This run uses the IHP SG13G2 PDK with a modified .lib file. The gates' delay, capacitance and power values were changed, so the results differ from those of the original IHP SG13G2. The other PDK files (.lef, .gds, wire RC) are unchanged.

`src/rtl/tile_pkg.sv`:
```
// Shared tile-memory types used by the renderers and the tile ROM arbiter.
package tile_pkg;

    localparam int TILE_ADDR_W  = 13;
    localparam int TILE_COLOR_W = 24;

    typedef logic [TILE_ADDR_W-1:0]  tile_addr_t;
    typedef logic [TILE_COLOR_W-1:0] tile_rgb_t;

    // Round-robin successor of index g among n slots.
    function automatic int rr_next(input int g, input int n);
        return (g + 1) % n;
    endfunction

endpackage

```
`src/rtl/tile_mem_arbiter_if.sv`:
```
// Request/response/ROM bus between the renderers, the tile ROM and the arbiter.
interface tile_mem_arbiter_if
    import tile_pkg::*;
#(
    parameter int NUM_REQ    = 3,
    parameter int ADDRESS    = TILE_ADDR_W,
    parameter int COLOR_BITS = TILE_COLOR_W
);
    localparam int IW = $clog2(NUM_REQ);

    logic [NUM_REQ-1:0]            req_valid;
    logic [NUM_REQ*ADDRESS-1:0]    req_addr;
    logic [NUM_REQ-1:0]            req_ready;
    logic [NUM_REQ-1:0]            rsp_valid;
    logic [NUM_REQ*COLOR_BITS-1:0] rsp_data;
    logic [NUM_REQ-1:0]            rsp_ready;
    logic [ADDRESS-1:0]            mem_addr;
    logic [COLOR_BITS-1:0]         mem_dout;
    logic [IW-1:0]                 grant_id;

    modport master (
        output req_valid, req_addr, rsp_ready, mem_dout,
        input  req_ready, rsp_valid, rsp_data, mem_addr, grant_id
    );

    modport slave (
        input  req_valid, req_addr, rsp_ready, mem_dout,
        output req_ready, rsp_valid, rsp_data, mem_addr, grant_id
    );

endinterface

```
`src/rtl/rr_arbiter.sv`:
```
// Combinational round-robin picker: first eligible index at or after ptr, with wrap.
module rr_arbiter
    import tile_pkg::*;
#(
    parameter int N = 3
) (
    input  logic [N-1:0]         eligible,
    input  logic [$clog2(N)-1:0] ptr,
    output logic [N-1:0]         grant,
    output logic [$clog2(N)-1:0] grant_idx
);
    localparam int IW = $clog2(N);

    logic found;
    int   idx;

    always_comb begin
        grant     = '0;
        grant_idx = '0;
        found     = 1'b0;
        idx       = 0;
        for (int k = 0; k < N; k++) begin
            idx = (int'(ptr) + k) % N;
            if (!found && eligible[idx]) begin
                found      = 1'b1;
                grant[idx] = 1'b1;
                grant_idx  = IW'(idx);
            end
        end
    end

endmodule

```
`src/rtl/tile_mem_arbiter.sv`:
```
// Round-robin arbiter sharing the async-read tile color ROM among NUM_REQ requesters.
// Optional macro TILE_ARB_PRIO0_EN gives requester 0 (scanout) absolute priority.
module tile_mem_arbiter
    import tile_pkg::*;
#(
    parameter int NUM_REQ    = 3,
    parameter int ADDRESS    = TILE_ADDR_W,
    parameter int COLOR_BITS = TILE_COLOR_W
) (
    input logic               clk,
    input logic               rst_n,
    tile_mem_arbiter_if.slave bus
);
    localparam int IW = $clog2(NUM_REQ);

`ifdef TILE_ARB_PRIO0_EN
    localparam logic [IW-1:0] RR_RESET = IW'(1);
`else
    localparam logic [IW-1:0] RR_RESET = '0;
`endif

    logic [IW-1:0]                 rr_ptr, rr_ptr_next;
    logic [ADDRESS-1:0]            mem_addr_q, mem_addr;
    logic [NUM_REQ-1:0]            rsp_valid_q;
    logic [NUM_REQ*COLOR_BITS-1:0] rsp_data_q;
    logic [NUM_REQ-1:0]            eligible, rr_elig, rr_grant, grant;
    logic [IW-1:0]                 rr_idx, grant_idx;
    logic                          granted;

    // A full response slot blocks its requester unless it drains this cycle.
    assign eligible = bus.req_valid & (~rsp_valid_q | bus.rsp_ready) & {NUM_REQ{rst_n}};

`ifdef TILE_ARB_PRIO0_EN
    assign rr_elig = eligible & {{(NUM_REQ-1){1'b1}}, 1'b0};
`else
    assign rr_elig = eligible;
`endif

    rr_arbiter #(.N(NUM_REQ)) u_rr (
        .eligible  (rr_elig),
        .ptr       (rr_ptr),
        .grant     (rr_grant),
        .grant_idx (rr_idx)
    );

    always_comb begin
        grant     = rr_grant;
        grant_idx = rr_idx;
`ifdef TILE_ARB_PRIO0_EN
        if (eligible[0]) begin
            grant     = NUM_REQ'(1);
            grant_idx = '0;
        end
`endif
    end

    assign granted = |grant;

    // Without a grant the ROM keeps seeing the last address so its output stays quiet.
    always_comb begin
        mem_addr = mem_addr_q;
        for (int i = 0; i < NUM_REQ; i++) begin
            if (grant[i]) mem_addr = bus.req_addr[i*ADDRESS +: ADDRESS];
        end
    end

    always_comb begin
        rr_ptr_next = rr_ptr;
        if (granted) rr_ptr_next = IW'(rr_next(int'(grant_idx), NUM_REQ));
`ifdef TILE_ARB_PRIO0_EN
        if (granted && grant_idx == '0) rr_ptr_next = rr_ptr;
        if (rr_ptr_next == '0) rr_ptr_next = IW'(1);
`endif
    end

    always_ff @(posedge clk or negedge rst_n) begin
        if (!rst_n) begin
            rr_ptr     <= RR_RESET;
            mem_addr_q <= '0;
        end else begin
            rr_ptr <= rr_ptr_next;
            if (granted) mem_addr_q <= mem_addr;
        end
    end

    // A grant in the same cycle as a drain refills the slot, so it wins over the clear.
    always_ff @(posedge clk or negedge rst_n) begin
        if (!rst_n) begin
            rsp_valid_q <= '0;
            rsp_data_q  <= '0;
        end else begin
            for (int i = 0; i < NUM_REQ; i++) begin
                if (grant[i]) begin
                    rsp_valid_q[i]                         <= 1'b1;
                    rsp_data_q[i*COLOR_BITS +: COLOR_BITS] <= bus.mem_dout;
                end else if (bus.rsp_ready[i]) begin
                    rsp_valid_q[i] <= 1'b0;
                end
            end
        end
    end

    assign bus.req_ready = grant;
    assign bus.grant_id  = grant_idx;
    assign bus.mem_addr  = mem_addr;
    assign bus.rsp_valid = rsp_valid_q;
    assign bus.rsp_data  = rsp_data_q;

endmodule

```
`src/flat_wrapper.sv`:
```
// flat-port wrapper written by rule: the top's interface ports become plain ports
module tile_mem_arbiter_flat import tile_pkg::*;
#(
    parameter int NUM_REQ    = 3,
    parameter int ADDRESS    = TILE_ADDR_W,
    parameter int COLOR_BITS = TILE_COLOR_W
)
  (clk, rst_n, bus_req_valid, bus_req_addr, bus_rsp_ready, bus_mem_dout, bus_req_ready, bus_rsp_valid, bus_rsp_data, bus_mem_addr, bus_grant_id);
  tile_mem_arbiter_if #(.NUM_REQ(NUM_REQ), .ADDRESS(ADDRESS), .COLOR_BITS(COLOR_BITS)) bus_i ();
  input logic clk;
  input logic rst_n;
  input wire logic [$bits(bus_i.req_valid)-1:0] bus_req_valid;
  input wire logic [$bits(bus_i.req_addr)-1:0] bus_req_addr;
  input wire logic [$bits(bus_i.rsp_ready)-1:0] bus_rsp_ready;
  input wire logic [$bits(bus_i.mem_dout)-1:0] bus_mem_dout;
  output wire logic [$bits(bus_i.req_ready)-1:0] bus_req_ready;
  output wire logic [$bits(bus_i.rsp_valid)-1:0] bus_rsp_valid;
  output wire logic [$bits(bus_i.rsp_data)-1:0] bus_rsp_data;
  output wire logic [$bits(bus_i.mem_addr)-1:0] bus_mem_addr;
  output wire logic [$bits(bus_i.grant_id)-1:0] bus_grant_id;
  assign bus_i.req_valid = bus_req_valid;
  assign bus_i.req_addr = bus_req_addr;
  assign bus_i.rsp_ready = bus_rsp_ready;
  assign bus_i.mem_dout = bus_mem_dout;
  assign bus_req_ready = bus_i.req_ready;
  assign bus_rsp_valid = bus_i.rsp_valid;
  assign bus_rsp_data = bus_i.rsp_data;
  assign bus_mem_addr = bus_i.mem_addr;
  assign bus_grant_id = bus_i.grant_id;
  tile_mem_arbiter #(.NUM_REQ(NUM_REQ), .ADDRESS(ADDRESS), .COLOR_BITS(COLOR_BITS)) u_core (.clk(clk), .rst_n(rst_n), .bus(bus_i));
endmodule
```
`config.mk`:
```
export PLATFORM = ihp-sg13g2
export DESIGN_NAME = tile_mem_arbiter_flat
export DESIGN_NICKNAME = d
export VERILOG_FILES = /design/src/rtl/tile_pkg.sv /design/src/rtl/tile_mem_arbiter_if.sv /design/src/rtl/rr_arbiter.sv /design/src/rtl/tile_mem_arbiter.sv /design/src/flat_wrapper.sv
export SDC_FILE = /design/constraint.sdc
export NUM_CORES = 1
export LEC_CHECK = 0
export BUFFER_PORTS_ARGS = -buffer_cell sg13g2_buf_2
export CELL_PAD_IN_SITES_DETAIL_PLACEMENT = 2
export CELL_PAD_IN_SITES_GLOBAL_PLACEMENT = 2
export CORE_ASPECT_RATIO = 0.5
export CORE_MARGIN = 20
export CORE_UTILIZATION = 37
export CTS_BUF_LIST = sg13g2_buf_4 sg13g2_buf_8
export DETAILED_ROUTE_END_ITERATION = 7
export LIB_FILES = /design/modified/sg13g2_stdcell_typ_1p20V_25C.lib
export PLACE_DENSITY = 0.92
export REMOVE_ABC_BUFFERS = 1
export SYNTH_ARGS = -nofsm -noshare
export SYNTH_HDL_FRONTEND = slang
export SYNTH_SLANG_ARGS = --single-unit
```
`constraint.sdc`:
```
create_clock -name clk -period 2.4 [get_ports clk]
set_input_delay 0.12 -clock clk [delete_from_list [all_inputs] [get_ports clk]]
set_output_delay 0.12 -clock clk [all_outputs]
set_load 0.03 [all_outputs]
```
`ihp-sg13g2_excerpts/config.mk`:
```
# From ihp-sg13g2/config.mk (excerpt)
# A value set with ?= is a default, which the design's own settings replace.
export DONT_USE_CELLS += \
sg13g2_lgcp_1 \
sg13g2_sighold \
sg13g2_slgcp_1 \
sg13g2_dfrbp_2
export IO_PLACER_V ?= Metal2
export IO_PLACER_H ?= Metal3
export MIN_ROUTING_LAYER    ?= Metal2
export MAX_ROUTING_LAYER    ?= Metal5
```
`ihp-sg13g2_excerpts/tech.lef`:
```
# From ihp-sg13g2/lef/sg13g2_tech.lef (excerpt)
LAYER Metal2
  TYPE ROUTING ;
  DIRECTION VERTICAL ;
  PITCH 0.48 ;
  WIDTH 0.20 ;
END Metal2
LAYER Metal3
  TYPE ROUTING ;
  DIRECTION HORIZONTAL ;
  PITCH 0.42 ;
  WIDTH 0.20 ;
END Metal3
LAYER Metal4
  TYPE ROUTING ;
  DIRECTION VERTICAL ;
  PITCH 0.48 ;
  WIDTH 0.20 ;
END Metal4
LAYER Metal5
  TYPE ROUTING ;
  DIRECTION HORIZONTAL ;
  PITCH 0.42 ;
  WIDTH 0.20 ;
END Metal5
# From ihp-sg13g2/lef/sg13g2_stdcell.lef (excerpt)
SITE CoreSite
  CLASS CORE ;
  SIZE 0.48 BY 3.78 ;
END CoreSite
```
`ihp-sg13g2_excerpts/setRC.tcl`:
```
# From ihp-sg13g2/setRC.tcl (excerpt)
# Resistance in kohm and capacitance in pF, per um of wire. Final timing uses extracted values instead.
set_layer_rc -layer Metal2 -resistance 2.53519E-03 -capacitance 1.69121E-04
set_layer_rc -layer Metal3 -resistance 1.54329E-03 -capacitance 1.82832E-04
set_layer_rc -layer Metal4 -resistance 6.31424E-04 -capacitance 1.66454E-04
set_layer_rc -layer Metal5 -resistance 6.84051E-04 -capacitance 8.57431E-05
set_wire_rc -signal -resistance 2.07259E-03 -capacitance 1.73072E-04
set_wire_rc -clock -resistance 2.48603E-03 -capacitance 1.44812E-04
```
`ihp-sg13g2_excerpts/modified/cells.lib`:
```
/* modified .lib: these are not the original PDK's values */
/* Excerpt of the modified library that the flow read. Cells: for some kinds of gate, the type with
   the most instances after synthesis of run 1. It also covers part of the worst setup path after
   synthesis of run 1. Some of that path's arcs have their delay table, with only the index points
   near the path's slews and loads. Where several tables fit an arc's edges, the slowest sets its
   delay; tables that set no delay on this path are left out. Further tables are examples, with
   their first few index points only. Everything else is left out. */
/* /design/modified/sg13g2_stdcell_typ_1p20V_25C.lib (modified) */
library (sg13g2_stdcell_typ_1p20V_25C) {
  delay_model : table_lookup;
  capacitive_load_unit (1,pf);
  leakage_power_unit : "1pW";
  time_unit : "1ns";
  voltage_unit : "1V";
  nom_voltage : 1.2;
  power_lut_template (POWER_7x7ds1) {
    variable_1 : input_transition_time;
    variable_2 : total_output_net_capacitance;
  }
  lu_table_template (TIMING_DELAY_7x7ds1) {
    variable_1 : input_net_transition;
    variable_2 : total_output_net_capacitance;
  }
  power_lut_template (passive_POWER_7x1ds1) {
    variable_1 : input_transition_time;
  }
  cell (sg13g2_a221oi_1) {
    area : 14.5152;
    pin (Y) {
      direction : "output";
      function : "!((A1*A2)+(B1*B2)+C1)";
      max_capacitance : 0.3;
      timing () {
        related_pin : "A1";
        timing_sense : negative_unate;
        timing_type : combinational;
        when : "(A2 * B1 * !B2 * !C1)";
        cell_rise (TIMING_DELAY_7x7ds1) {
          index_1 ("0.0186, 0.0966");
          index_2 ("0.001, 0.0234, 0.039");
          values ( \
            "0.0800925, 0.230513, 0.333691", \
            "0.101353, 0.25335, 0.356785" \
          );
        }
      }
    }
    pin (A1) {
      direction : "input";
      capacitance : 0.00255123;
    }
    pin (A2) {
      direction : "input";
      capacitance : 0.00258212;
    }
    pin (B1) {
      direction : "input";
      capacitance : 0.0025151;
    }
    pin (B2) {
      direction : "input";
      capacitance : 0.00259771;
    }
    pin (C1) {
      direction : "input";
      capacitance : 0.00245607;
    }
  }
  cell (sg13g2_a22oi_1) {
    area : 10.8486;
    cell_leakage_power : 88.8736;
    pin (Y) {
      direction : "output";
      function : "!((A1*A2)+(B1*B2))";
      max_capacitance : 0.3;
      internal_power () {
        related_pin : "B2";
        rise_power (POWER_7x7ds1) {
          index_1 ("0.0186, 0.0966, 0.174");
          index_2 ("0.001, 0.0234, 0.039");
          values ( \
            "0.00261978, 0.00286716, 0.00285522", \
            "0.00235169, 0.00263824, 0.00269941", \
            "0.00240475, 0.00261859, 0.00260995" \
          );
        }
      }
    }
    pin (A1) {
      direction : "input";
      capacitance : 0.0026691;
    }
    pin (A2) {
      direction : "input";
      capacitance : 0.00266229;
    }
    pin (B1) {
      direction : "input";
      capacitance : 0.00261257;
    }
    pin (B2) {
      direction : "input";
      capacitance : 0.00259324;
    }
  }
  cell (sg13g2_and2_1) {
    area : 9.072;
    pin (X) {
      direction : "output";
      function : "(A*B)";
      max_capacitance : 0.3;
      timing () {
        related_pin : "A";
        timing_sense : positive_unate;
        timing_type : combinational;
        cell_fall (TIMING_DELAY_7x7ds1) {
          index_1 ("0.0186, 0.0966");
          index_2 ("0.001, 0.0234");
          values ( \
            "0.0389025, 0.0774856", \
            "0.0620569, 0.101602" \
          );
        }
      }
    }
    pin (A) {
      direction : "input";
      capacitance : 0.00226288;
    }
    pin (B) {
      direction : "input";
      capacitance : 0.00225715;
    }
  }
  cell (sg13g2_and3_1) {
    area : 12.7008;
    cell_leakage_power : 67.4645;
    pin (X) {
      direction : "output";
      function : "(A*B*C)";
      max_capacitance : 0.3;
    }
    pin (A) {
      direction : "input";
      capacitance : 0.00225679;
    }
    pin (B) {
      direction : "input";
      capacitance : 0.00223782;
    }
    pin (C) {
      direction : "input";
      capacitance : 0.00224501;
    }
  }
  cell (sg13g2_buf_1) {
    area : 7.2576;
    cell_leakage_power : 103.698;
    pin (X) {
      direction : "output";
      function : "A";
      max_capacitance : 0.3;
      timing () {
        related_pin : "A";
        timing_sense : positive_unate;
        timing_type : combinational;
        cell_rise (TIMING_DELAY_7x7ds1) {
          index_1 ("0.0186, 0.0966, 0.174");
          index_2 ("0.001, 0.0234, 0.039");
          values ( \
            "0.0298205, 0.069189, 0.0953346", \
            "0.0497846, 0.0895368, 0.115725", \
            "0.0622728, 0.102467, 0.128606" \
          );
        }
      }
    }
    pin (A) {
      direction : "input";
      capacitance : 0.00242183;
    }
  }
  cell (sg13g2_dfrbpq_1) {
    area : 48.9888;
    cell_leakage_power : 331.835;
    pin (Q) {
      direction : "output";
      function : "IQ";
      max_capacitance : 0.3;
      timing () {
        related_pin : "CLK";
        timing_sense : non_unate;
        timing_type : rising_edge;
        cell_rise (TIMING_DELAY_7x7ds1) {
          index_1 ("0.0186, 0.0966");
          index_2 ("0.0234, 0.039");
          values ( \
            "0.1994, 0.238385", \
            "0.233732, 0.272821" \
          );
        }
      }
    }
    pin (CLK) {
      direction : "input";
      capacitance : 0.00249271;
      internal_power () {
        rise_power (passive_POWER_7x1ds1) {
          index_1 ("0.0186, 0.0966, 0.174");
          values ( \
            "0.0102735, 0.00991427, 0.00993882" \
          );
        }
      }
    }
    pin (D) {
      direction : "input";
      capacitance : 0.00127766;
    }
    pin (RESET_B) {
      direction : "input";
      capacitance : 0.00457799;
    }
    ff (IQ,IQN) {
      clear : "RESET_B'";
      clocked_on : "CLK";
      next_state : "D";
    }
  }
  cell (sg13g2_inv_1) {
    area : 5.4432;
    cell_leakage_power : 47.8824;
    pin (Y) {
      direction : "output";
      function : "!(A)";
      max_capacitance : 0.3;
      timing () {
        related_pin : "A";
        timing_sense : negative_unate;
        timing_type : combinational;
        cell_rise (TIMING_DELAY_7x7ds1) {
          index_1 ("0.0186, 0.0966");
          index_2 ("0.001, 0.0234, 0.039");
          values ( \
            "0.0143953, 0.0594278, 0.0896959", \
            "0.0278834, 0.0891653, 0.120639" \
          );
        }
      }
    }
    pin (A) {
      direction : "input";
      capacitance : 0.00266673;
    }
  }
  cell (sg13g2_mux2_1) {
    area : 18.144;
    cell_leakage_power : 211.852;
    pin (X) {
      direction : "output";
      function : "(!S*A0)+(S*A1)";
      max_capacitance : 0.3;
      timing () {
        related_pin : "A0";
        timing_sense : positive_unate;
        timing_type : combinational;
        cell_rise (TIMING_DELAY_7x7ds1) {
          index_1 ("0.0186, 0.0966");
          index_2 ("0.001, 0.0234, 0.039");
          values ( \
            "0.0598771, 0.1134, 0.147043", \
            "0.0867929, 0.140568, 0.174284" \
          );
        }
      }
      internal_power () {
        related_pin : "S";
        rise_power (POWER_7x7ds1) {
          index_1 ("0.0186, 0.0966");
          index_2 ("0.001, 0.0234, 0.039");
          values ( \
            "0.00798756, 0.00832249, 0.00834669", \
            "0.00790718, 0.00822512, 0.00827651" \
          );
        }
      }
    }
    pin (A0) {
      direction : "input";
      capacitance : 0.00219663;
    }
    pin (A1) {
      direction : "input";
      capacitance : 0.00227884;
    }
    pin (S) {
      direction : "input";
      capacitance : 0.00398974;
    }
  }
  cell (sg13g2_nand2_1) {
    area : 7.2576;
    cell_leakage_power : 64.184;
    pin (Y) {
      direction : "output";
      function : "!(A*B)";
      max_capacitance : 0.3;
    }
    pin (A) {
      direction : "input";
      capacitance : 0.00294365;
    }
    pin (B) {
      direction : "input";
      capacitance : 0.00303768;
    }
  }
  cell (sg13g2_nand2b_1) {
    area : 9.072;
    pin (Y) {
      direction : "output";
      function : "!(!A_N*B)";
      max_capacitance : 0.3;
      timing () {
        related_pin : "B";
        timing_sense : negative_unate;
        timing_type : combinational;
        cell_fall (TIMING_DELAY_7x7ds1) {
          index_1 ("0.0966, 0.174");
          index_2 ("0.001, 0.0234");
          values ( \
            "0.0538288, 0.14781", \
            "0.0663748, 0.174971" \
          );
        }
      }
    }
    pin (A_N) {
      direction : "input";
      capacitance : 0.00228702;
    }
    pin (B) {
      direction : "input";
      capacitance : 0.00308588;
    }
  }
  cell (sg13g2_nor2b_1) {
    area : 9.072;
    cell_leakage_power : 65.129;
    pin (Y) {
      direction : "output";
      function : "!(A+!B_N)";
      max_capacitance : 0.3;
      timing () {
        related_pin : "A";
        timing_sense : negative_unate;
        timing_type : combinational;
        cell_rise (TIMING_DELAY_7x7ds1) {
          index_1 ("0.0186, 0.0966");
          index_2 ("0.001, 0.0234");
          values ( \
            "0.0194271, 0.0924484", \
            "0.0320398, 0.111848" \
          );
        }
      }
    }
    pin (A) {
      direction : "input";
      capacitance : 0.00219261;
    }
    pin (B_N) {
      direction : "input";
      capacitance : 0.00169945;
    }
  }
  cell (sg13g2_o21ai_1) {
    area : 9.072;
    cell_leakage_power : 69.652;
    pin (Y) {
      direction : "output";
      function : "!((A1+A2)*B1)";
      max_capacitance : 0.3;
      timing () {
        related_pin : "A1";
        timing_sense : negative_unate;
        timing_type : combinational;
        cell_rise (TIMING_DELAY_7x7ds1) {
          index_1 ("0.0186, 0.0966");
          index_2 ("0.001, 0.0234, 0.039");
          values ( \
            "0.0360944, 0.120759, 0.178731", \
            "0.0514881, 0.138257, 0.196383" \
          );
        }
      }
    }
    pin (A1) {
      direction : "input";
      capacitance : 0.00286582;
    }
    pin (A2) {
      direction : "input";
      capacitance : 0.00283951;
    }
    pin (B1) {
      direction : "input";
      capacitance : 0.00272819;
    }
  }
  cell (sg13g2_or2_1) {
    area : 9.072;
    cell_leakage_power : 52.8517;
    pin (X) {
      direction : "output";
      function : "(A+B)";
      max_capacitance : 0.3;
      timing () {
        related_pin : "A";
        timing_sense : positive_unate;
        timing_type : combinational;
        cell_rise (TIMING_DELAY_7x7ds1) {
          index_1 ("0.0186, 0.0966");
          index_2 ("0.001, 0.0234, 0.039");
          values ( \
            "0.0343837, 0.074628, 0.101122", \
            "0.0570535, 0.0976171, 0.124144" \
          );
        }
      }
    }
    pin (A) {
      direction : "input";
      capacitance : 0.00195031;
    }
    pin (B) {
      direction : "input";
      capacitance : 0.00181472;
    }
  }
}
```
The following results are with the modified .lib, not the original.
Yosys cells after proc, flatten, opt, wreduce, memory -nomap -nowiden:

Index checks and enable logic that the tools add are counted.

* register bits: 90
* output and inout bits: 93

* add/sub/neg operators: 3
* div/mod/pow operators: 4
* order comparisons: 6
* mux-type cells: 32
* bitwise operators: 6
* reductions and logical operators: 11

Operator list (number)
* $ge 32x1->1 const B: 3
* $lt 32x4->1 const B: 3
* $mod 32x3->32 const B: 3
* $mux 13: 3
* $mod 3x3->32 const B: 1
* $mux 1: 17
* $mux 3: 3
* $or 3x3->3: 3
* $add 2x1->3 const B: 2
* $and 3x3->3: 2
* $bmux 1 s2: 3
* $demux 1 s2: 3
* $mux 2: 3
* $reduce_bool 2->1: 3
* $logic_and 1x1->1: 5
* $add 2x2->3 const B: 1
* $not 3->3: 1
* $reduce_or 3->1: 1
* $logic_not 1->1: 2

Depth between registers and ports, before layout:

Gate-level depths: netlist of run 1.

* depth in word-level cells: 17
* depth in mapped cells: 8
* depth with buffers taken out: 5

Cells and area by module:

A second synthesis of run 1 with hierarchy kept.

* cell total of the unflattened synthesis: 290
* area total of the unflattened synthesis: 6943.7 µm²

Modules (own cells, without submodules)
* tile_mem_arbiter: times used 1, cells each 275, area an instance 6811.3 µm², seq. area each 4409.0 µm²
* rr_arbiter: times used 1, cells each 15, area an instance 132.5 µm², seq. area each 0.0 µm²

Worst setup path after synthesis of run 1:

OpenSTA, ideal clock, no wires.

* path type: flip-flop to output port
* start point: register u_core.rsp_valid_q[1], in the netlist u_core.bus.rsp_valid[1]
* end point: output bus_mem_addr[10]
* arrival time: 782 ps
* required time: 2280 ps
* setup slack: 1498 ps
* cell stages (with the launch flop): 8
* path buffers: 2
* cells stage by stage: dfrbpq_1 -> nand2b_1 -> and2_1 -> a221oi_1 -> buf_1 -> buf_1 -> a22oi_1 -> nand2_1

* longest elaborated chain between the ends: 17

RTL lines
* start: declaration: line tile_mem_arbiter.sv:24 `logic [NUM_REQ-1:0] rsp_valid_q;`
* start signal: assignment: line tile_mem_arbiter.sv:89 `rsp_valid_q <= '0;`
* start signal: indexed assignment: line tile_mem_arbiter.sv:94 `rsp_valid_q[i] <= 1'b1;`
* start signal: indexed assignment: line tile_mem_arbiter.sv:97 `rsp_valid_q[i] <= 1'b0;`
* $not 3->3 (*): line tile_mem_arbiter.sv:31 `assign eligible = bus.req_valid & (~rsp_valid_q | bus.rsp_ready) & {NUM_REQ{rst_n}};`
* $or 3x3->3 (*): line tile_mem_arbiter.sv:31
* $and 3x3->3 (*) (2 in a row): line tile_mem_arbiter.sv:31
* $bmux 1 s2: line rr_arbiter.sv:24 `if (!found && eligible[idx]) begin`
* $mux 1 (implied by the code) (2 in a row): line rr_arbiter.sv:24
* $mux 1: line rr_arbiter.sv:24
* $logic_not 1->1: line rr_arbiter.sv:24
* $logic_and 1x1->1: line rr_arbiter.sv:24
* $mux 1: line rr_arbiter.sv:24
* $logic_not 1->1: line rr_arbiter.sv:24
* $logic_and 1x1->1: line rr_arbiter.sv:24
* $mux 3 (*): line rr_arbiter.sv:24
* $mux 13 (2 in a row): line tile_mem_arbiter.sv:63 `if (grant[i]) mem_addr = bus.req_addr[i*ADDRESS +: ADDRESS];`
* $mux 13 (*): line tile_mem_arbiter.sv:63
* end: declaration: line flat_wrapper.sv:19 `output wire logic [$bits(bus_i.mem_addr)-1:0] bus_mem_addr;`

Mark *: on every way between the ends. The rest lies on a longest branch, timed or not. The select of a mux whose other input is x is not followed.

Final worst setup path of run 1:

* start point: register u_core.rr_ptr[1]
* end point: output bus_mem_addr[11]

* longest elaborated chain between the ends: 14

RTL lines
* start: declaration: line tile_mem_arbiter.sv:22 `logic [IW-1:0] rr_ptr, rr_ptr_next;`
* start signal: assignment: line tile_mem_arbiter.sv:81 `rr_ptr <= rr_ptr_next;`
* branches (longest 10 deep; another with $mod 32x3->32)
* $mux 3 (*): line rr_arbiter.sv:24
* $mux 13 (2 in a row): line tile_mem_arbiter.sv:63
* $mux 13 (*): line tile_mem_arbiter.sv:63

Every way passes the cells marked *. The select of a mux whose other input is x is not followed.

Use of the excerpt's cells after synthesis of run 1:

Cells by type
* dfrbpq_1: number 90, area 4409.0 µm²
* mux2_1: number 72, area 1306.4 µm²
* nand2_1: number 32, area 232.2 µm²
* a22oi_1: number 27, area 292.9 µm²
* and3_1: number 14, area 177.8 µm²
* buf_1: number 10, area 72.6 µm²
* and2_1: number 5, area 45.4 µm²
* nor2b_1: number 4, area 36.3 µm²
* nand2b_1: number 3, area 27.2 µm²
* or2_1: number 3, area 27.2 µm²
* a221oi_1: number 2, area 29.0 µm²
* o21ai_1: number 1, area 9.1 µm²
* inv_1: number 1, area 5.4 µm²
* types not in the excerpt (8): number 20, area 288.5 µm²
* total: number 284, area 6959.0 µm²

Cell delays on the worst setup path before layout of run 1:

OpenSTA, ideal clock, no wires.

* path type: flip-flop to output port
* launch clock arrival: 0.0000 ns

Arcs
* dfrbpq_1: pins CLK to Q, edge in and out rise to rise, slew at the input 0.0000 ns, load capacitance 0.0349 pF, arc delay 0.2200 ns
* nand2b_1: pins B to Y, edge in and out rise to fall, slew at the input 0.1344 ns, load capacitance 0.0077 pF, arc delay 0.0900 ns
* and2_1: pins A to X, edge in and out fall to fall, slew at the input 0.0612 ns, load capacitance 0.0026 pF, arc delay 0.0543 ns
* a221oi_1: pins A1 to Y, edge in and out fall to rise, slew at the input 0.0143 ns, load capacitance 0.0024 pF, arc delay 0.0887 ns
* buf_1: pins A to X, edge in and out rise to rise, slew at the input 0.0756 ns, load capacitance 0.0082 pF, arc delay 0.0571 ns
* buf_1: pins A to X, edge in and out rise to rise, slew at the input 0.0270 ns, load capacitance 0.0350 pF, arc delay 0.0908 ns
* a22oi_1: pins A2 to Y, edge in and out rise to fall, slew at the input 0.0902 ns, load capacitance 0.0058 pF, arc delay 0.0734 ns
* nand2_1: pins A to Y, edge in and out fall to rise, slew at the input 0.0496 ns, load capacitance 0.0300 pF, arc delay 0.1077 ns

* arrival time: 0.7819 ns
* required time: 2.2800 ns
* setup slack: 1.4981 ns

The following results are with the modified .lib, not the original.
==> results of run 1 <==
-- stage by stage --
step	cells	utilization [%]	hold WS (ps)
after detailed placement	460	47.9	260
final	483	50.4	129
after CTS	483	50.4	121
after global routing	483	50.4	121
after floorplan	263	-	207
after global placement	460	47.9	259
-- flip-flops by register name, summed over array words and instances (netlist names) --
register              flops
u_core.bus.rsp_valid      3
u_core.rr_ptr             2
u_core.mem_addr_q        13
u_core.bus.rsp_data      72
-- how the worst max path moves through the flow --
stage	start	end	slack, ps	cells after the start
4_1_cts	u_core.rr_ptr[1]	bus_mem_addr[5]	950	8
2_1_floorplan	u_core.bus.rsp_valid[0]	bus_mem_addr[0]	130	5
5_1_grt	u_core.rr_ptr[1]	bus_mem_addr[11]	820	8
6_report	u_core.rr_ptr[1]	bus_mem_addr[11]	960	8
3_5_place_dp	rst_n	u_core.bus.rsp_data[24]	1060	10
3_3_place_gp	rst_n	u_core.bus.rsp_data[28]	1130	10
-- critical path: stages, from the launching register on --
cell      delay [ps]
dfrbpq_1         200
nand2b_1         110
and2_1            50
a221oi_1         330
buf_1            150
buf_1            130
a22oi_1          100
nand2_1           60
buf_2             80
-- area by class of cell --
cell class | count | area (um^2) | area share [%]
inverters | 1 | 5.44 | 0.0615
flip-flops and latches | 90 | 4410 | 49.8
clock buffers | 17 | 401 | 4.53
multi-input cells | 172 | 2270 | 25.7
repair buffers | 197 | 1730 | 19.5
clock inverters | 6 | 32.7 | 0.369
-- where the power goes --
part           switching, uW  internal, uW  total (uW)
sequential               156          2430        2590
clock                    381           398         780
combinational            788           432        1220
total                   1320          3260        4590
-- metal layers --
metal   up-vias  part of all wire, %  track usage [%]
Metal1     1482                    -                -
Metal2     1532                   63             24.0
Metal3       62                   34             9.71
Metal4        2                  3.2            0.176
Metal5        -                0.035                0
-- logic make-up (layout without fill, tap and decap cells) --
| group | count (synthesis) | in the layout | share of synthesized area (%) |
|---|---|---|---|
| compound gates | 34 | 34 | 5.28 |
| buf+inv | 22 | 221 | 4.02 |
| flops | 90 | 90 | 63.4 |
| mux | 72 | 72 | 18.8 |
| simple gates | 66 | 66 | 8.58 |
-- synth_stat cells, drive strengths merged, types with 2 or more instances --
cell,count
a21oi,4
buf,21
nor2b,4
nand2b,4
nor2,2
a221oi,2
mux2,72
or2,3
dfrbpq,90
and2,5
nand2,32
and3,14
a22oi,27
==> out/metrics.csv, run 1 <==
stage,metric,value,unit
synthesis,Synth area leaders,"dfrbpq_1 (63%), mux2_1 (19%), a22oi_1 (4.2%)",
routing,WL Metal2,12500,um
timing,Final Worst Setup Slack,956,ps
routing,drt first pass iters,6,
placement,placed inst area,8410,um^2
timing,Max-slew headroom,83.9,%
min_path,class of the worst hold path,input port to asynchronous set/reset pin,
clock_network,buffer depth of the longest clock path,2,
final_layout,final instance area,8850,um^2
grt,first-pass GRT wire length,28500,um
routing,drc violations,0,
grt,pin count of the biggest net entering global routing,17,
clock_network,CTS tree,built,
timing,RSZ-0062 raised after global routing,no,
routing,routed len/inst,40.9,um
clock_network,CTS HTree Levels,4,
final_layout,number of fill cells,1043,
grt,GRT Residual Overflow,0,
worst_setup_path,Worst EP required,2280,ps
final_layout,ant diodes,0,
timing,Clock Skew,3.57,ps
timing,setup TNS,0,ps
worst_setup_path,FF-to-FF path depth,8,
routing,Total Wirelength,19800,um
final_layout,Final nets,550,
placement,dpl ws,1060,ps
synthesis,area fraction of the dominant cell type after synthesis,63.4,%
worst_setup_path,CP Capture Type,output port,
routing,Metal4 Routed Length,630,um
timing,min Tclk post-route,1440,ps
power,PwrDens,518,nW/um^2
floorplanning,die height,137,um
grt,gr usage total,8.08,%
timing,Peak Freq,0.693,GHz
floorplanning,die width,234,um
final_layout,"commonest non-fill, non-tap cell in the layout",buf_2,
worst_setup_path,Reg2Reg Setup Slack,1110,ps
floorplanning,Tap Count,0,
synthesis,post-synth cell types,21,
routing,DR iter-0 viols,245,
final_layout,"commonest cells after routing, fill and taps aside","buf_2 (163), dfrbpq_1 (90), mux2_1 (72)",
grt,initial antenna violation count,0,
synthesis,"area leader, netlist",dfrbpq_1,
routing,via count,3078,
clock_network,Root Driver,buf_8,
clock_network,Post-CTS Setup Bufs,0,
routing,Metal3 wire length,6680,um
synthesis,register area share after synthesis,63.4,%
worst_setup_path,reg-to-reg startpoint,u_core.bus.rsp_valid[0],
floorplanning,Starting Density,39.7,%
power,Pleak,0.463,uW
grt,vias in the first global route,3256,
synthesis,Mapped Area,6960,um^2
timing,final setup fails,0,
power,Total Power,4590,uW
final_layout,synthesis-to-layout area growth,27.1,%
placement,Final GP Congestion,0.529,
routing,via density per instance,6.37,
synthesis,Synth Area per Inst,24.5,um^2
timing,"Period Utilization, post-route",60.1,%
timing,Slew Limit Fails,0,
worst_setup_path,CP Max Fanout,8,
timing,Final Hold Viols,0,
routing,Post-DRT Antenna Nets,0,
floorplanning,# rows,24,
worst_setup_path,RR Endpoint,u_core.bus.rsp_data[27],
clock_network,Num CTS Buffers,17,
clock_network,clock insertion delay at the later pin of the skew report,130,ps
clock_network,CTS Sinks,90,
power,VDD IR max,8.38,mV
run,Max Cap Violations,0,
status,failing checks,fanout limit,
floorplanning,number of I/O pins,164,
status,status,"finished, violations left",
worst_setup_path,WP data arrival,1320,ps
placement,Detail Placement HPWL,15600,um
floorplanning,CORE AREA,17500,um^2
clock_network,# resized after CTS,0,
worst_setup_path,critical path class,register to output port,
worst_setup_path,Critical Path Start Type,register,
floorplanning,Die Area,32000,um^2
timing,actual slew at the worst max-slew pin,403,ps
clock_network,CTS Hold Buffers Added,0,
clock_network,Clock transition at path regs,20,ps
synthesis,"Primary FF master, synth",dfrbpq_1,
synthesis,Synth Register Bits,90,
synthesis,Syn Inst Count,284,
synthesis,synth warn,1,
placement,IO Port Bufs,163,
final_layout,share of layout cells above drive strength 1,37.5,%
timing,max-fanout violation count,1,
(Power assumes the default switching activity.)
==> inputs of run 2 (changes only) <==
--- a/config.mk
+++ b/config.mk
@@ -10,11 +10,11 @@
 export CELL_PAD_IN_SITES_GLOBAL_PLACEMENT = 2
 export CORE_ASPECT_RATIO = 0.5
 export CORE_MARGIN = 20
-export CORE_UTILIZATION = 37
+export CORE_UTILIZATION = 31
 export CTS_BUF_LIST = sg13g2_buf_4 sg13g2_buf_8
 export DETAILED_ROUTE_END_ITERATION = 7
 export LIB_FILES = /design/modified/sg13g2_stdcell_typ_1p20V_25C.lib
-export PLACE_DENSITY = 0.92
+export PLACE_DENSITY = 0.83
 export REMOVE_ABC_BUFFERS = 1
 export SYNTH_ARGS = -nofsm -noshare
 export SYNTH_HDL_FRONTEND = slang
==> constraint.sdc (replaced) <==
create_clock -name clk -period 1.3 [get_ports clk]
set_input_delay 0.065 -clock clk [delete_from_list [all_inputs] [get_ports clk]]
set_output_delay 0.065 -clock clk [all_outputs]
set_load 0.03 [all_outputs]
The following results are with the modified .lib, not the original.
==> run 2 against run 1 <==
The run still ends with fanout limit unresolved. Critical path depth down 1. Sequential cell count unchanged. Via count down 4.4%. First-iteration DRC count down 50%. Register-to-register slack worse by 910 ps. Hold slack worse by 60 ps.
==> out/metrics.csv, run 2 (synthesis results as in run 1) <==
stage,metric,value,unit
timing,min Tclk post-route,1140,ps
timing,"Period Utilization, post-route",87.6,%
grt,initial antenna violation count,0,
clock_network,Post-CTS Setup Bufs,0,
placement,IO Port Bufs,163,
grt,pin count of the biggest net entering global routing,17,
clock_network,clock insertion delay at the later pin of the skew report,130,ps
power,Pleak,0.653,uW
clock_network,CTS tree,built,
worst_setup_path,worst setup path endpoint,bus_mem_addr[2],
clock_network,buffer depth of the longest clock path,2,
grt,first-pass GRT wire length,27800,um
timing,final setup fails,0,
worst_setup_path,FF-to-FF path depth,6,
clock_network,Clock transition at path regs,20,ps
routing,Post-DRT Antenna Nets,0,
clock_network,Root Driver,buf_8,
worst_setup_path,WP data arrival,1070,ps
floorplanning,# rows,27,
floorplanning,Die Area,36800,um^2
power,NetSw,2410,uW
final_layout,synthesis-to-layout area growth,27.7,%
worst_setup_path,CP Max Fanout,8,
grt,vias in the first global route,3296,
routing,routed len/inst,39.2,um
clock_network,CTS HTree Levels,4,
routing,drc violations,0,
timing,Final Hold Viols,0,
power,PwrDens,949,nW/um^2
clock_network,CTS Hold Buffers Added,0,
worst_setup_path,critical path class,register to output port,
power,cell-internal power,6020,uW
final_layout,Layout Cells excl Fill,488,
clock_network,CTS Sinks,90,
worst_setup_path,Critical Path Start Type,register,
power,Flop pwr share,56.4,%
routing,DR iter-0 viols,123,
timing,Slew Limit Fails,0,
worst_setup_path,RR Endpoint,u_core.bus.rsp_data[68],
clock_network,Num CTS Buffers,17,
timing,RSZ-0062 raised after global routing,no,
placement,Final GP Congestion,0.516,
timing,max-fanout violation count,1,
floorplanning,CORE AREA,21600,um^2
routing,Total Wirelength,19100,um
routing,drt first pass iters,4,
worst_setup_path,Reg2Reg Setup Slack,200,ps
final_layout,number of fill cells,1381,
power,Clock power frac,17.1,%
final_layout,"commonest non-fill, non-tap cell in the layout",buf_2,
power,VDD IR max,9.08,mV
power,Comb pwr share,26.5,%
floorplanning,die width,252,um
run,Max Cap Violations,0,
status,failing checks,fanout limit,
final_layout,Final nets,555,
timing,Clock Skew,6.75,ps
worst_setup_path,CP Capture Type,output port,
placement,Detail Placement HPWL,15800,um
placement,DP Cell Count,465,
status,status,"finished, violations left",
final_layout,"commonest cells after routing, fill and taps aside","buf_2 (166), dfrbpq_1 (90), mux2_1 (72)",
grt,GRT Residual Overflow,0,
final_layout,ant diodes,0,
worst_setup_path,Worst EP required,1240,ps
power,switching share of power,28.6,%
clock_network,# resized after CTS,0,
final_layout,share of layout cells above drive strength 1,37.7,%
routing,via count,2944,
power,Total Power,8430,uW
timing,Max-slew headroom,90.6,%
final_layout,max reg flops,72,
timing,actual slew at the worst max-slew pin,236,ps
min_path,class of the worst hold path,input port to register,
worst_setup_path,Setup crit start,u_core.rr_ptr[1],
floorplanning,Starting Density,32.2,%
routing,via density per instance,6.03,
timing,Peak Freq,0.878,GHz
floorplanning,die height,146,um
floorplanning,number of I/O pins,164,
worst_setup_path,reg-to-reg startpoint,u_core.rr_ptr[1],
floorplanning,Tap Count,0,
grt,gr usage total,6.93,%
==> run 2: cell types whose count changed in the layout (fill, tap and decap cells not counted), sizes merged <==
cell / change
buf: +5
==> run 2: routing by layer <==
layer	wire, um	part of all wire (%)	global-route usage [%]
Metal2	12300	64	19.8
Metal3	6680	35	9.06
Metal4	123	0.64	0
Metal5	3	0.016	0
==> run 2: how the worst min path moves through the flow <==
stage                                 from                       to  slack, ps  cells after the start
after global placement    bus_rsp_ready[1]  u_core.bus.rsp_valid[1]        200                      3
after floorplan                      rst_n   u_core.bus.rsp_data[0]        150                      0
after CTS                 bus_rsp_ready[1]  u_core.bus.rsp_valid[1]         60                      3
after detailed placement  bus_rsp_ready[0]  u_core.bus.rsp_valid[0]        210                      3
after global routing      bus_rsp_ready[0]  u_core.bus.rsp_valid[0]         50                      3
final                     bus_rsp_ready[0]  u_core.bus.rsp_valid[0]         70                      3
==> run 2: layout make-up <==
type	instances	area, um^2	share of cell area (%)
Sequential cell	90	4410	49.6
Multi-Input combinational cell	172	2270	25.6
Timing Repair Buffer	202	1770	19.9
Clock buffer	17	401	4.51
Clock inverter	6	32.7	0.367
Inverter	1	5.44	0.0612
==> run 2: through the flow <==
stage / hold WS, ps / area (um^2) / setup TNS [ps] / utilization, % / worst slack [ps]
2_1_floorplan: 152 / 6690 / -66600 / - / -915
3_3_place_gp: 205 / 8450 / 0 / 39.1 / 253
3_5_place_dp: 205 / 8450 / 0 / 39.1 / 176
4_1_cts: 60.2 / 8890 / 0 / 41.1 / 130
5_1_grt: 48.7 / 8890 / 0 / 41.1 / 31.1
6_report: 69.0 / 8890 / 0 / 41.1 / 161
==> run 2: power groups by stage <==
| stage | sequential (uW) | combinational, uW | clock [uW] |
|---|---|---|---|
| after floorplan | 5360 | 719 | 0 |
| after global placement | 4750 | 2210 | 0 |
| after detailed placement | 4780 | 2270 | 0 |
| after CTS | 4780 | 2280 | 1480 |
| after global routing | 4830 | 2380 | 1580 |
| final | 4760 | 2230 | 1440 |
==> run 2: worst max-delay path: stages (launching register included) <==
cell      delay, ps
dfrbpq_1        200
nand2b_1        110
and2_1           60
a221oi_1        200
buf_1           140
a22oi_1          90
nand2_1          60
buf_2            70
==> inputs of run 3 (changes only) <==
--- a/config.mk
+++ b/config.mk
@@ -8,7 +8,7 @@
 export BUFFER_PORTS_ARGS = -buffer_cell sg13g2_buf_2
 export CELL_PAD_IN_SITES_DETAIL_PLACEMENT = 2
 export CELL_PAD_IN_SITES_GLOBAL_PLACEMENT = 2
-export CORE_ASPECT_RATIO = 0.5
+export CORE_ASPECT_RATIO = 1.2
 export CORE_MARGIN = 20
 export CORE_UTILIZATION = 31
 export CTS_BUF_LIST = sg13g2_buf_4 sg13g2_buf_8
The following results are with the modified .lib, not the original.
==> run 3 against run 2 <==
Die area is 1.8% lower. Register-to-register slack better by 60 ps. The run still ends with fanout limit unresolved. Total power is 0.38% lower. Combinational power is 2% lower. Critical path depth stayed put. Clock power hardly changed. Clock skew is 3.3 ps lower. Routed wire length is 6.5% lower. Final area hardly changed. Highest routed layer is now Metal4. Sequential power hardly changed.
==> out/metrics.csv, run 3 (synthesis results as in run 1) <==
stage,metric,value,unit
status,status,"finished, violations left",
status,failing checks,fanout limit,
final_layout,number of fill cells,1392,
clock_network,Clock transition at path regs,20,ps
floorplanning,die height,204,um
routing,DR iter-0 viols,90,
final_layout,area taken by multi-input logic gates,2270,um^2
timing,final setup fails,0,
timing,WHS,73.9,ps
floorplanning,# rows,42,
worst_setup_path,CP Capture Type,output port,
timing,"Period Utilization, post-route",88.1,%
routing,routed len/inst,36.6,um
timing,Max-slew headroom,91.5,%
timing,Final Worst Setup Slack,155,ps
final_layout,ant diodes,0,
floorplanning,die width,177,um
floorplanning,Tap Count,0,
grt,Metal2 Track Usage GR,16.3,%
clock_network,# resized after CTS,0,
placement,dpl ws,263,ps
final_layout,Layout Cells excl Fill,488,
clock_network,Post-CTS Setup Bufs,0,
floorplanning,number of I/O pins,164,
final_layout,end-of-flow core utilization,41.1,%
worst_setup_path,critical path buffer and inverter count,2,
power,Total Power,8400,uW
worst_setup_path,"slowest stage cell, crit path",dfrbpq_1,
timing,Clock Skew,3.44,ps
final_layout,synthesis-to-layout area growth,27.7,%
grt,first-pass GRT wire length,26400,um
routing,WL Metal2,9720,um
routing,drt first pass iters,4,
power,Pleak,0.652,uW
grt,layer with the highest usage,Metal2,
final_layout,Final nets,555,
routing,via density per instance,5.98,
timing,actual slew at the worst max-slew pin,214,ps
worst_setup_path,Crit path largest cell delay,220,ps
grt,Metal3 Track Usage GR,10.9,%
timing,Final Hold Viols,0,
worst_setup_path,Worst EP required,1240,ps
clock_network,CTS HTree Levels,4,
grt,Metal4 Use GR,0,%
grt,vias in the first global route,3365,
worst_setup_path,Top Family by Delay on Critical Path,simple AND/OR/NAND/NOR gates,
power,VDD IR max,8.04,mV
final_layout,max reg flops,72,
routing,Post-DRT Antenna Nets,0,
worst_setup_path,ordered list of cells on the worst path,nor2b_1 > nand3_1 > buf_1 > and3_1 > a22oi_1 > nand2_1 > buf_2,
clock_network,Root Driver,buf_8,
worst_setup_path,WP data arrival,1080,ps
clock_network,CTS Hold Buffers Added,0,
routing,Metal4 Routed Length,21,um
timing,max-fanout violation count,1,
placement,Detail Placement HPWL,14600,um
timing,min Tclk post-route,1140,ps
placement,Final GP Congestion,0.589,
routing,drc violations,0,
clock_network,buffer depth of the longest clock path,2,
clock_network,Num CTS Buffers,17,
worst_setup_path,CP Max Fanout,8,
power,PwrDens,946,nW/um^2
grt,pin count of the biggest net entering global routing,17,
clock_network,clock insertion delay at the later pin of the skew report,130,ps
final_layout,register area,4410,um^2
routing,via count,2918,
final_layout,share of layout cells above drive strength 1,37.5,%
routing,Total Wirelength,17900,um
timing,RSZ-0062 raised after global routing,no,
final_layout,"commonest cells after routing, fill and taps aside","buf_2 (165), dfrbpq_1 (90), mux2_1 (72)",
placement,IO Port Bufs,163,
final_layout,"commonest non-fill, non-tap cell in the layout",buf_2,
routing,Metal3 wire length,8140,um
clock_network,CTS tree,built,
run,Max Cap Violations,0,
clock_network,CTS Sinks,90,
placement,DP Cell Count,465,
grt,GRT Residual Overflow,0,
timing,Peak Freq,0.874,GHz
grt,initial antenna violation count,0,
worst_setup_path,critical path class,register to output port,
grt,gr usage total,6.67,%
floorplanning,CORE AREA,21600,um^2
worst_setup_path,Critical Path Start Type,register,
floorplanning,Starting Density,32.2,%
timing,Slew Limit Fails,0,
floorplanning,Die Area,36100,um^2
min_path,class of the worst hold path,input port to register,
[run 3: layer usage]
layer   vias to the layer above  part of all wire, %
Metal5                        -                    0
Metal4                        0                 0.12
Metal3                       12                   46
Metal2                     1424                   54
Metal1                     1482                    -
[run 3: power breakdown]
group	internal [uW]	switching, uW	total, uW
Combinational	802	1390	2190
Clock	736	702	1440
Sequential	4490	283	4770
[run 3: worst paths after layout]
kind / cells past startpoint / start / endpoint / slack [ps]
worst max register to register: 6 / u_core.rr_ptr[1] / u_core.bus.rsp_data[65] / 260
worst min-delay path: 3 / bus_rsp_ready[1] / u_core.bus.rsp_valid[1] / 70
worst max-delay path: 7 / u_core.rr_ptr[1] / bus_mem_addr[7] / 160
max in group asynchronous: 6 / rst_n / u_core.bus.rsp_data[29] / 520
min in group asynchronous: 1 / rst_n / u_core.mem_addr_q[0] / 100
worst min register to register: 1 / u_core.bus.rsp_data[53] / u_core.bus.rsp_data[53] / 260
[run 3: per-stage QoR]
step / instance area (um^2) / setup TNS [ps]
floorplan: 6690 / -66600
detailed placement: 8450 / 0
global route: 8890 / 0
global placement: 8450 / 0
CTS: 8890 / 0
finish: 8890 / 0
[run 3: final cells by class]
| class | count | share of cell area [%] |
|---|---|---|
| clock buffer | 17 | 4.51 |
| clock inverter | 6 | 0.368 |
| inverter | 1 | 0.0613 |
| multi-input combinational | 172 | 25.6 |
| sequential | 90 | 49.6 |
| timing repair buffer | 202 | 19.9 |
[run 3: tightest hold or removal path: stages]
cell and delay, ps:
buf_2 30, nor2b_1 10, or2_1 60
